## src/rtl/qiangda_pkg.sv

```systemverilog
// Shared definitions for the N-player quiz lockout controller.
package qiangda_pkg;

  // Controller state codes. These are also the values driven on the state output.
  typedef enum logic [1:0] {
    ST_IDLE    = 2'd0,
    ST_ARMED   = 2'd1,
    ST_LOCKED  = 2'd2,
    ST_EXPIRED = 2'd3
  } qd_state_e;

  // Width of win_id: 0 = no winner, 1..15 = player number.
  localparam int WIN_W = 4;

  // LSB of the score slice for a 0-based player index.
  function automatic int unsigned score_lsb(input int unsigned idx0, input int unsigned w);
    return idx0 * w;
  endfunction

endpackage

```

## src/rtl/qd_tick_gen.sv

```systemverilog
// Tick prescaler: counts 0..TICK_DIV-1 and flags the wrap cycle.
// A restart puts the count back at 0, so the next tick comes TICK_DIV cycles later.
module qd_tick_gen #(
  parameter int TICK_DIV = 1000
) (
  input  logic clk,
  input  logic clr_n,
  input  logic restart,
  output logic tick
);

  localparam int DIV_W = (TICK_DIV > 2) ? $clog2(TICK_DIV) : 1;
  localparam logic [DIV_W-1:0] LAST = DIV_W'(TICK_DIV - 1);

  logic [DIV_W-1:0] pcnt_q;

  // Free-running prescaler with synchronous restart.
  always_ff @(posedge clk or negedge clr_n) begin
    if (!clr_n) begin
      pcnt_q <= '0;
    end else if (restart || (pcnt_q == LAST)) begin
      pcnt_q <= '0;
    end else begin
      pcnt_q <= pcnt_q + DIV_W'(1);
    end
  end

  assign tick = (pcnt_q == LAST);

endmodule

```

## src/rtl/qiangda_n.sv

```systemverilog
// N-player quiz lockout controller: armed countdown, first-buzz lockout with
// lowest-index priority, false-start flags, answer timeout and saturating scores.
module qiangda_n
  import qiangda_pkg::*;
#(
  parameter int N_PLAYERS  = 4,
  parameter int SCORE_W    = 4,
  parameter int CNT_W      = 4,
  parameter int CNT_INIT   = 15,
  parameter int TICK_DIV   = 1000,
  parameter int ANS_TICKS  = 10,
  parameter int BEEP_TICKS = 1
) (
  input  logic                         clk,
  input  logic                         clr_n,
  input  logic                         start,
  input  logic                         score_clr,
  input  logic [N_PLAYERS-1:0]         in,
  input  logic                         add,
  input  logic                         sub,
  output logic [WIN_W-1:0]             win_id,
  output logic [CNT_W-1:0]             cnt,
  output logic [N_PLAYERS*SCORE_W-1:0] score,
  output logic [N_PLAYERS-1:0]         false_start,
  output logic [1:0]                   state,
  output logic                         timeout,
  output logic                         Buzzer
);

  localparam int ANS_W  = $clog2(ANS_TICKS + 1);
  localparam int BEEP_W = $clog2(BEEP_TICKS + 1);

  qd_state_e            state_q, state_d;
  logic [CNT_W-1:0]     cnt_q, cnt_d;
  logic [WIN_W-1:0]     win_q, win_d;
  logic [N_PLAYERS-1:0] fs_q, fs_d;
  logic [ANS_W-1:0]     ans_q, ans_d;
  logic [BEEP_W-1:0]    beep_q, beep_d;
  logic                 buzzer_q, buzzer_d;
  logic                 timeout_q, timeout_d;
  logic [SCORE_W-1:0]   score_q [N_PLAYERS];

  logic [N_PLAYERS-1:0] eligible;
  logic [WIN_W-1:0]     first_id;
  logic                 beep_trig, do_add, do_sub, clr_scores;
  logic                 tick, restart;

  // Prescaler restarts on any state change or new beep so every timed interval is whole ticks.
  qd_tick_gen #(.TICK_DIV(TICK_DIV)) u_tick (
    .clk     (clk),
    .clr_n   (clr_n),
    .restart (restart),
    .tick    (tick)
  );

  // Next-state, countdown, timers and flags; score_clr overrides every state action.
  always_comb begin
    state_d    = state_q;
    cnt_d      = cnt_q;
    win_d      = win_q;
    fs_d       = fs_q;
    ans_d      = ans_q;
    timeout_d  = 1'b0;
    beep_trig  = 1'b0;
    do_add     = 1'b0;
    do_sub     = 1'b0;
    clr_scores = 1'b0;
    eligible   = in & ~fs_q;
    first_id   = '0;
    for (int i = N_PLAYERS - 1; i >= 0; i--) begin
      if (eligible[i]) first_id = WIN_W'(i + 1);
    end
    if (score_clr) begin
      state_d    = ST_IDLE;
      cnt_d      = CNT_W'(CNT_INIT);
      win_d      = '0;
      fs_d       = '0;
      ans_d      = '0;
      clr_scores = 1'b1;
    end else begin
      case (state_q)
        ST_IDLE: begin
          if (in != '0) begin
            fs_d      = fs_q | in;
            beep_trig = 1'b1;
          end
          if (start) begin
            cnt_d   = CNT_W'(CNT_INIT);
            win_d   = '0;
            state_d = ST_ARMED;
          end
        end
        ST_ARMED: begin
          if (eligible != '0) begin
            win_d     = first_id;
            ans_d     = ANS_W'(ANS_TICKS);
            state_d   = ST_LOCKED;
            beep_trig = 1'b1;
          end else if (tick) begin
            cnt_d = cnt_q - CNT_W'(1);
            if (cnt_q == CNT_W'(1)) begin
              state_d   = ST_EXPIRED;
              beep_trig = 1'b1;
            end
          end
        end
        ST_LOCKED: begin
          if (add ^ sub) begin
            do_add  = add;
            do_sub  = sub;
            state_d = ST_IDLE;
            fs_d    = '0;
          end else if (tick) begin
            if (ans_q == ANS_W'(1)) begin
              timeout_d = 1'b1;
              state_d   = ST_IDLE;
              fs_d      = '0;
            end else begin
              ans_d = ans_q - ANS_W'(1);
            end
          end
        end
        default: begin
          win_d = '0;
          cnt_d = '0;
          if (start) begin
            cnt_d   = CNT_W'(CNT_INIT);
            state_d = ST_ARMED;
            fs_d    = '0;
          end
        end
      endcase
    end
    restart = (state_d != state_q) || beep_trig || score_clr;
  end

  // Beep timer: a trigger (re)loads it and drives the buzzer low until it runs out.
  always_comb begin
    beep_d   = beep_q;
    buzzer_d = buzzer_q;
    if (score_clr) begin
      beep_d   = '0;
      buzzer_d = 1'b1;
    end else if (beep_trig) begin
      beep_d   = BEEP_W'(BEEP_TICKS);
      buzzer_d = 1'b0;
    end else if (tick && (beep_q != '0)) begin
      beep_d = beep_q - BEEP_W'(1);
      if (beep_q == BEEP_W'(1)) buzzer_d = 1'b1;
    end
  end

  // Control registers.
  always_ff @(posedge clk or negedge clr_n) begin
    if (!clr_n) begin
      state_q   <= ST_IDLE;
      cnt_q     <= CNT_W'(CNT_INIT);
      win_q     <= '0;
      fs_q      <= '0;
      ans_q     <= '0;
      beep_q    <= '0;
      buzzer_q  <= 1'b1;
      timeout_q <= 1'b0;
    end else begin
      state_q   <= state_d;
      cnt_q     <= cnt_d;
      win_q     <= win_d;
      fs_q      <= fs_d;
      ans_q     <= ans_d;
      beep_q    <= beep_d;
      buzzer_q  <= buzzer_d;
      timeout_q <= timeout_d;
    end
  end

  // Saturating per-player scores, updated for the locked player on a ruling.
  always_ff @(posedge clk or negedge clr_n) begin
    if (!clr_n) begin
      for (int i = 0; i < N_PLAYERS; i++) score_q[i] <= '0;
    end else if (clr_scores) begin
      for (int i = 0; i < N_PLAYERS; i++) score_q[i] <= '0;
    end else begin
      for (int i = 0; i < N_PLAYERS; i++) begin
        if (win_q == WIN_W'(i + 1)) begin
          if (do_add && (score_q[i] != '1)) score_q[i] <= score_q[i] + SCORE_W'(1);
          else if (do_sub && (score_q[i] != '0)) score_q[i] <= score_q[i] - SCORE_W'(1);
        end
      end
    end
  end

  for (genvar k = 0; k < N_PLAYERS; k++) begin : g_score
    assign score[score_lsb(k, SCORE_W) +: SCORE_W] = score_q[k];
  end

  assign win_id      = win_q;
  assign cnt         = cnt_q;
  assign false_start = fs_q;
  assign state       = state_q;
  assign timeout     = timeout_q;
  assign Buzzer      = buzzer_q;

endmodule

```

## config.mk

```make
export PLATFORM = asap7
export DESIGN_NAME = qiangda_n
export DESIGN_NICKNAME = d
export VERILOG_FILES = /design/src/rtl/qiangda_pkg.sv /design/src/rtl/qd_tick_gen.sv /design/src/rtl/qiangda_n.sv
export SDC_FILE = /design/constraint.sdc
export NUM_CORES = 1
export LEC_CHECK = 0
export ABC_AREA = 1
export BUFFER_PORTS_ARGS = -buffer_cell BUFx2_ASAP7_75t_R
export CORE_AREA = 1 1 12.4 12.6
export CORNER = WC
export DETAILED_ROUTE_END_ITERATION = 7
export DIE_AREA = 0 0 13.4 13.6
export SYNTH_ARGS = -nofsm -noshare
export SYNTH_HDL_FRONTEND = slang
export SYNTH_SLANG_ARGS = --single-unit
```

## constraint.sdc

```tcl
# times in ps, capacitances in fF
create_clock -name clk -period 1560 [get_ports clk]
set_clock_uncertainty 15 [all_clocks]
set_input_delay 312 -clock clk [delete_from_list [all_inputs] [get_ports clk]]
set_output_delay 312 -clock clk [all_outputs]
set_load 10 [all_outputs]
```

==> impl_metrics.csv <==
group,metric,value,unit
cells_and_area,final_cell_area,56.9,um2
floorplanning,num_io_pins,42,
sta,finalHoldViolCount,0,
routing,dr.pass1.iters,3,
global_route,grt_max_degree,26,
yosys,seq_area_frac_synth,0.352,
global_route,grt_overflow,0,
placement,dp_hpwl,724,um
cells_and_area,final_cell_mix,"INVx1, DFFASRHQNx1, TIEHIx1",
cells_and_area,multi_input_area,27.7,um2
clock_network,cts_inserted_buffers,5,
cells_and_area,n_antenna_cell,0,
clock_network,cts_root_buf,"BUFx4",
critical_path,reg2reg_depth,10,
flow_run,drv_cap,0,
sta,slew-limit-headroom,0.299,
critical_path,worstPathArrival,710,ps
routing,routed_wl,902,um
clock_network,cts.path.max_buffers,2,
clock_network,insertion_delay,86,ps
power,switchingPower,0.0270,mW
critical_path,regToRegEndpoint,"score[11]",
yosys,syn_area_per_cell,0.133,um2
floorplanning,core-area,129,um2
sta,maxSlewViolCount,0,
sta,period_share,0.429,
power,p_per_area,1050,mW/mm2
routing,antenna_left,0,
sta,hold_slack,67.3,ps
clock_network,cts_resized,0,
global_route,grt_pass1_wl,1480,um
power,power,0.0600,mW
yosys,ys_ff_latch,46,
critical_path,cp-start-kind,"input pin",
clock_network,ctsHoldBuffers,0,
power,p_seq_frac,0.360,
run_status,status,"finished clean",
routing,drcViolationCount,0,
sta,timing.final.crit_period,669,ps
cells_and_area,fillers,695,
power,vdd_ir_drop_max,0.433,mV
critical_path,critical_path.slowest_cell,"AO21x1",
power,power_leakage,622,nW
clock_network,path_clk_slew,43,ps
global_route,grtUsageTotal,0.0637,
power,switching_share,0.450,
sta,fin_setup_tns,0,ps
global_route,grt_pass1_vias,3140,
global_route,top_usage_layer,"M2",
routing,first_iter_violations,42,
clock_network,postCtsSetupRepairBufs,0,
sta,fmax,1500,MHz
critical_path,r2r-start,"state[1]",
yosys,synth.distinct_cells,37,
hold_path,min_to,"score[1]",
floorplanning,die_x,13.4,um
hold_path,worstHoldStart,"score[1]",
cells_and_area,drive_gt1_frac,0.277,
global_route,m2_usage,0.138,
placement,finalWeightedCongestion,0.564,
yosys,synth_warnings,1,
yosys,netlist_area,49.5,um2
critical_path,worstPathMaxFanout,8,
routing,vias,3359,
floorplanning,start_util,0.385,
cells_and_area,register_area,17.4,um2
sta,tightest_slew,224,ps
sta,setup_violations,0,
power,combPwrFrac,0.390,
placement,placed_cell_area,56.2,um2
cells_and_area,syn_to_final_growth,15.1,%
clock_network,cts.sinks,46,
placement,portBuffers,40,
cells_and_area,fin_util,0.443,
critical_path,cp_common_cell,"FAx1",
floorplanning,die_h,13.6,um
hold_path,min_path_cells,1,
hold_path,hold_path.class,"flip-flop to flip-flop",
critical_path,cpPeakStageDelay,64,ps
critical_path,crit_required,1601,ps
critical_path,crit_type,"input pin to flip-flop",
cells_and_area,final_common_cell,"INVx1",
critical_path,r2r_slack,975,ps
critical_path,critPathCaptureType,"flip-flop",
floorplanning,num_rows,42,
critical_path,crit_chain,"BUFx2, NOR2x2, NAND2x2, AO21x1, INVx1, FAx1, FAx1, XOR2x1, OAI21x1",
routing,avgRoutedWirePerCell,1.66,um
sta,rsz0062_at_grt,"false",
clock_network,htreeDepth,2,
global_route,m4_usage,0.0237,
routing,via_per_inst,6.20,
global_route,use_m3,0.132,
cells_and_area,fin_nets,469,
clock_network,cts_tree,"built",
power,p_clk_frac,0.250,
power,p_int,0.0324,mW
yosys,synthCells,371,
floorplanning,die_area,182,um2
-- power groups by stage --
stage | sequential, mW | combinational, mW | clock [mW]
2_1_floorplan | 0.0220 | 0.0199 | 0
3_5_place_dp | 0.0222 | 0.0234 | 0
4_1_cts | 0.0216 | 0.0235 | 0.0154
3_3_place_gp | 0.0221 | 0.0233 | 0
5_1_grt | 0.0218 | 0.0244 | 0.0164
6_report | 0.0216 | 0.0234 | 0.0150
-- registers in the layout, summed over array words and instances (netlist names) --
| signal | count |
|---|---|
| Buzzer | 1 |
| ans_q | 4 |
| beep_q | 1 |
| cnt | 4 |
| false_start | 4 |
| score | 16 |
| state | 2 |
| timeout | 1 |
| u_tick.pcnt_q | 10 |
| win_id | 3 |
-- worst max-delay path, delay by kind of cell --
kind	cells	cell delay [ps]
buf+inv	2	75
simple gates	2	90
fa+ha+maj	2	95
compound gates	2	85
xor+xnor	1	50
-- how the worst max path moves through the flow --
stage	from	to	slack, ps
6_report	score_clr	score[11]	891
2_1_floorplan	score_clr	score[11]	855
3_5_place_dp	score_clr	score[11]	791
4_1_cts	score_clr	score[11]	887
3_3_place_gp	score_clr	score[11]	798
5_1_grt	score_clr	score[11]	873
-- area by class of cell --
type / instances / share of cell area
multi-input combinational: 242 / 0.487
clock inverter: 2 / 0.00282
tap: 84 / 0.0430
clock buffer: 6 / 0.0102
inverter: 73 / 0.0607
timing repair buffer: 42 / 0.0538
sequential: 46 / 0.306
tie: 47 / 0.0361
-- cells in the mapped netlist --
library cell,n,share of area
AND2x2,19,0.034
AND3x1,11,0.019
AND4x1,2,0.0041
AO21x1,25,0.044
AO21x2,2,0.0041
AO32x1,3,0.0071
AOI21x1,14,0.033
BUFx2,3,0.0044
BUFx3,3,0.0053
BUFx6f,2,0.0059
DFFASRHQNx1,46,0.35
FAx1,2,0.0083
INVx1,65,0.057
INVx2,1,0.0012
INVx3,5,0.0074
INVx4,1,0.0018
INVx5,1,0.0021
MAJx2,3,0.0080
NAND2x1,25,0.044
NAND2x2,10,0.029
NAND3x1,9,0.029
NAND3x2,1,0.0059
NOR2x1,21,0.037
NOR2x2,4,0.012
NOR3x1,12,0.039
OA211x2,3,0.0071
OA21x2,5,0.010
OAI21x1,26,0.061
OAI22x1,6,0.018
OR2x2,1,0.0018
OR3x1,8,0.014
OR4x1,7,0.014
TIEHIx1,1,0.00088
TIELOx1,1,0.00088
XNOR2x2,4,0.013
XOR2x1,2,0.0071
XOR2x2,17,0.055
-- metal layers --
metal	routed length [um]	up-vias	part of all wire
M7	0	-	0
M6	0	0	0
M5	25	0	0.028
M4	59	29	0.065
M3	464	124	0.51
M2	352	1900	0.39
M1	-	1306	-
-- through the flow --
stage / cells / setup slack, ps
6_report: 542 / 891
5_1_grt: 542 / 873
4_1_cts: 542 / 887
3_5_place_dp: 534 / 791
3_3_place_gp: 534 / 798
2_1_floorplan: 416 / 855
-- kinds of logic (layout without fill, tap and decap cells) --
kind of cell,after synthesis,in the layout,share of synthesized area
other,2,47,0.00177
AOI/OAI and AO/OA,84,84,0.185
DFF,46,46,0.352
buffers and inverters,81,123,0.0855
and+or+nand+nor,130,130,0.284
xor gates and xnor gates,23,23,0.0752
adders and majority gates,5,5,0.0162
Power figures use the tool's default switching activity.
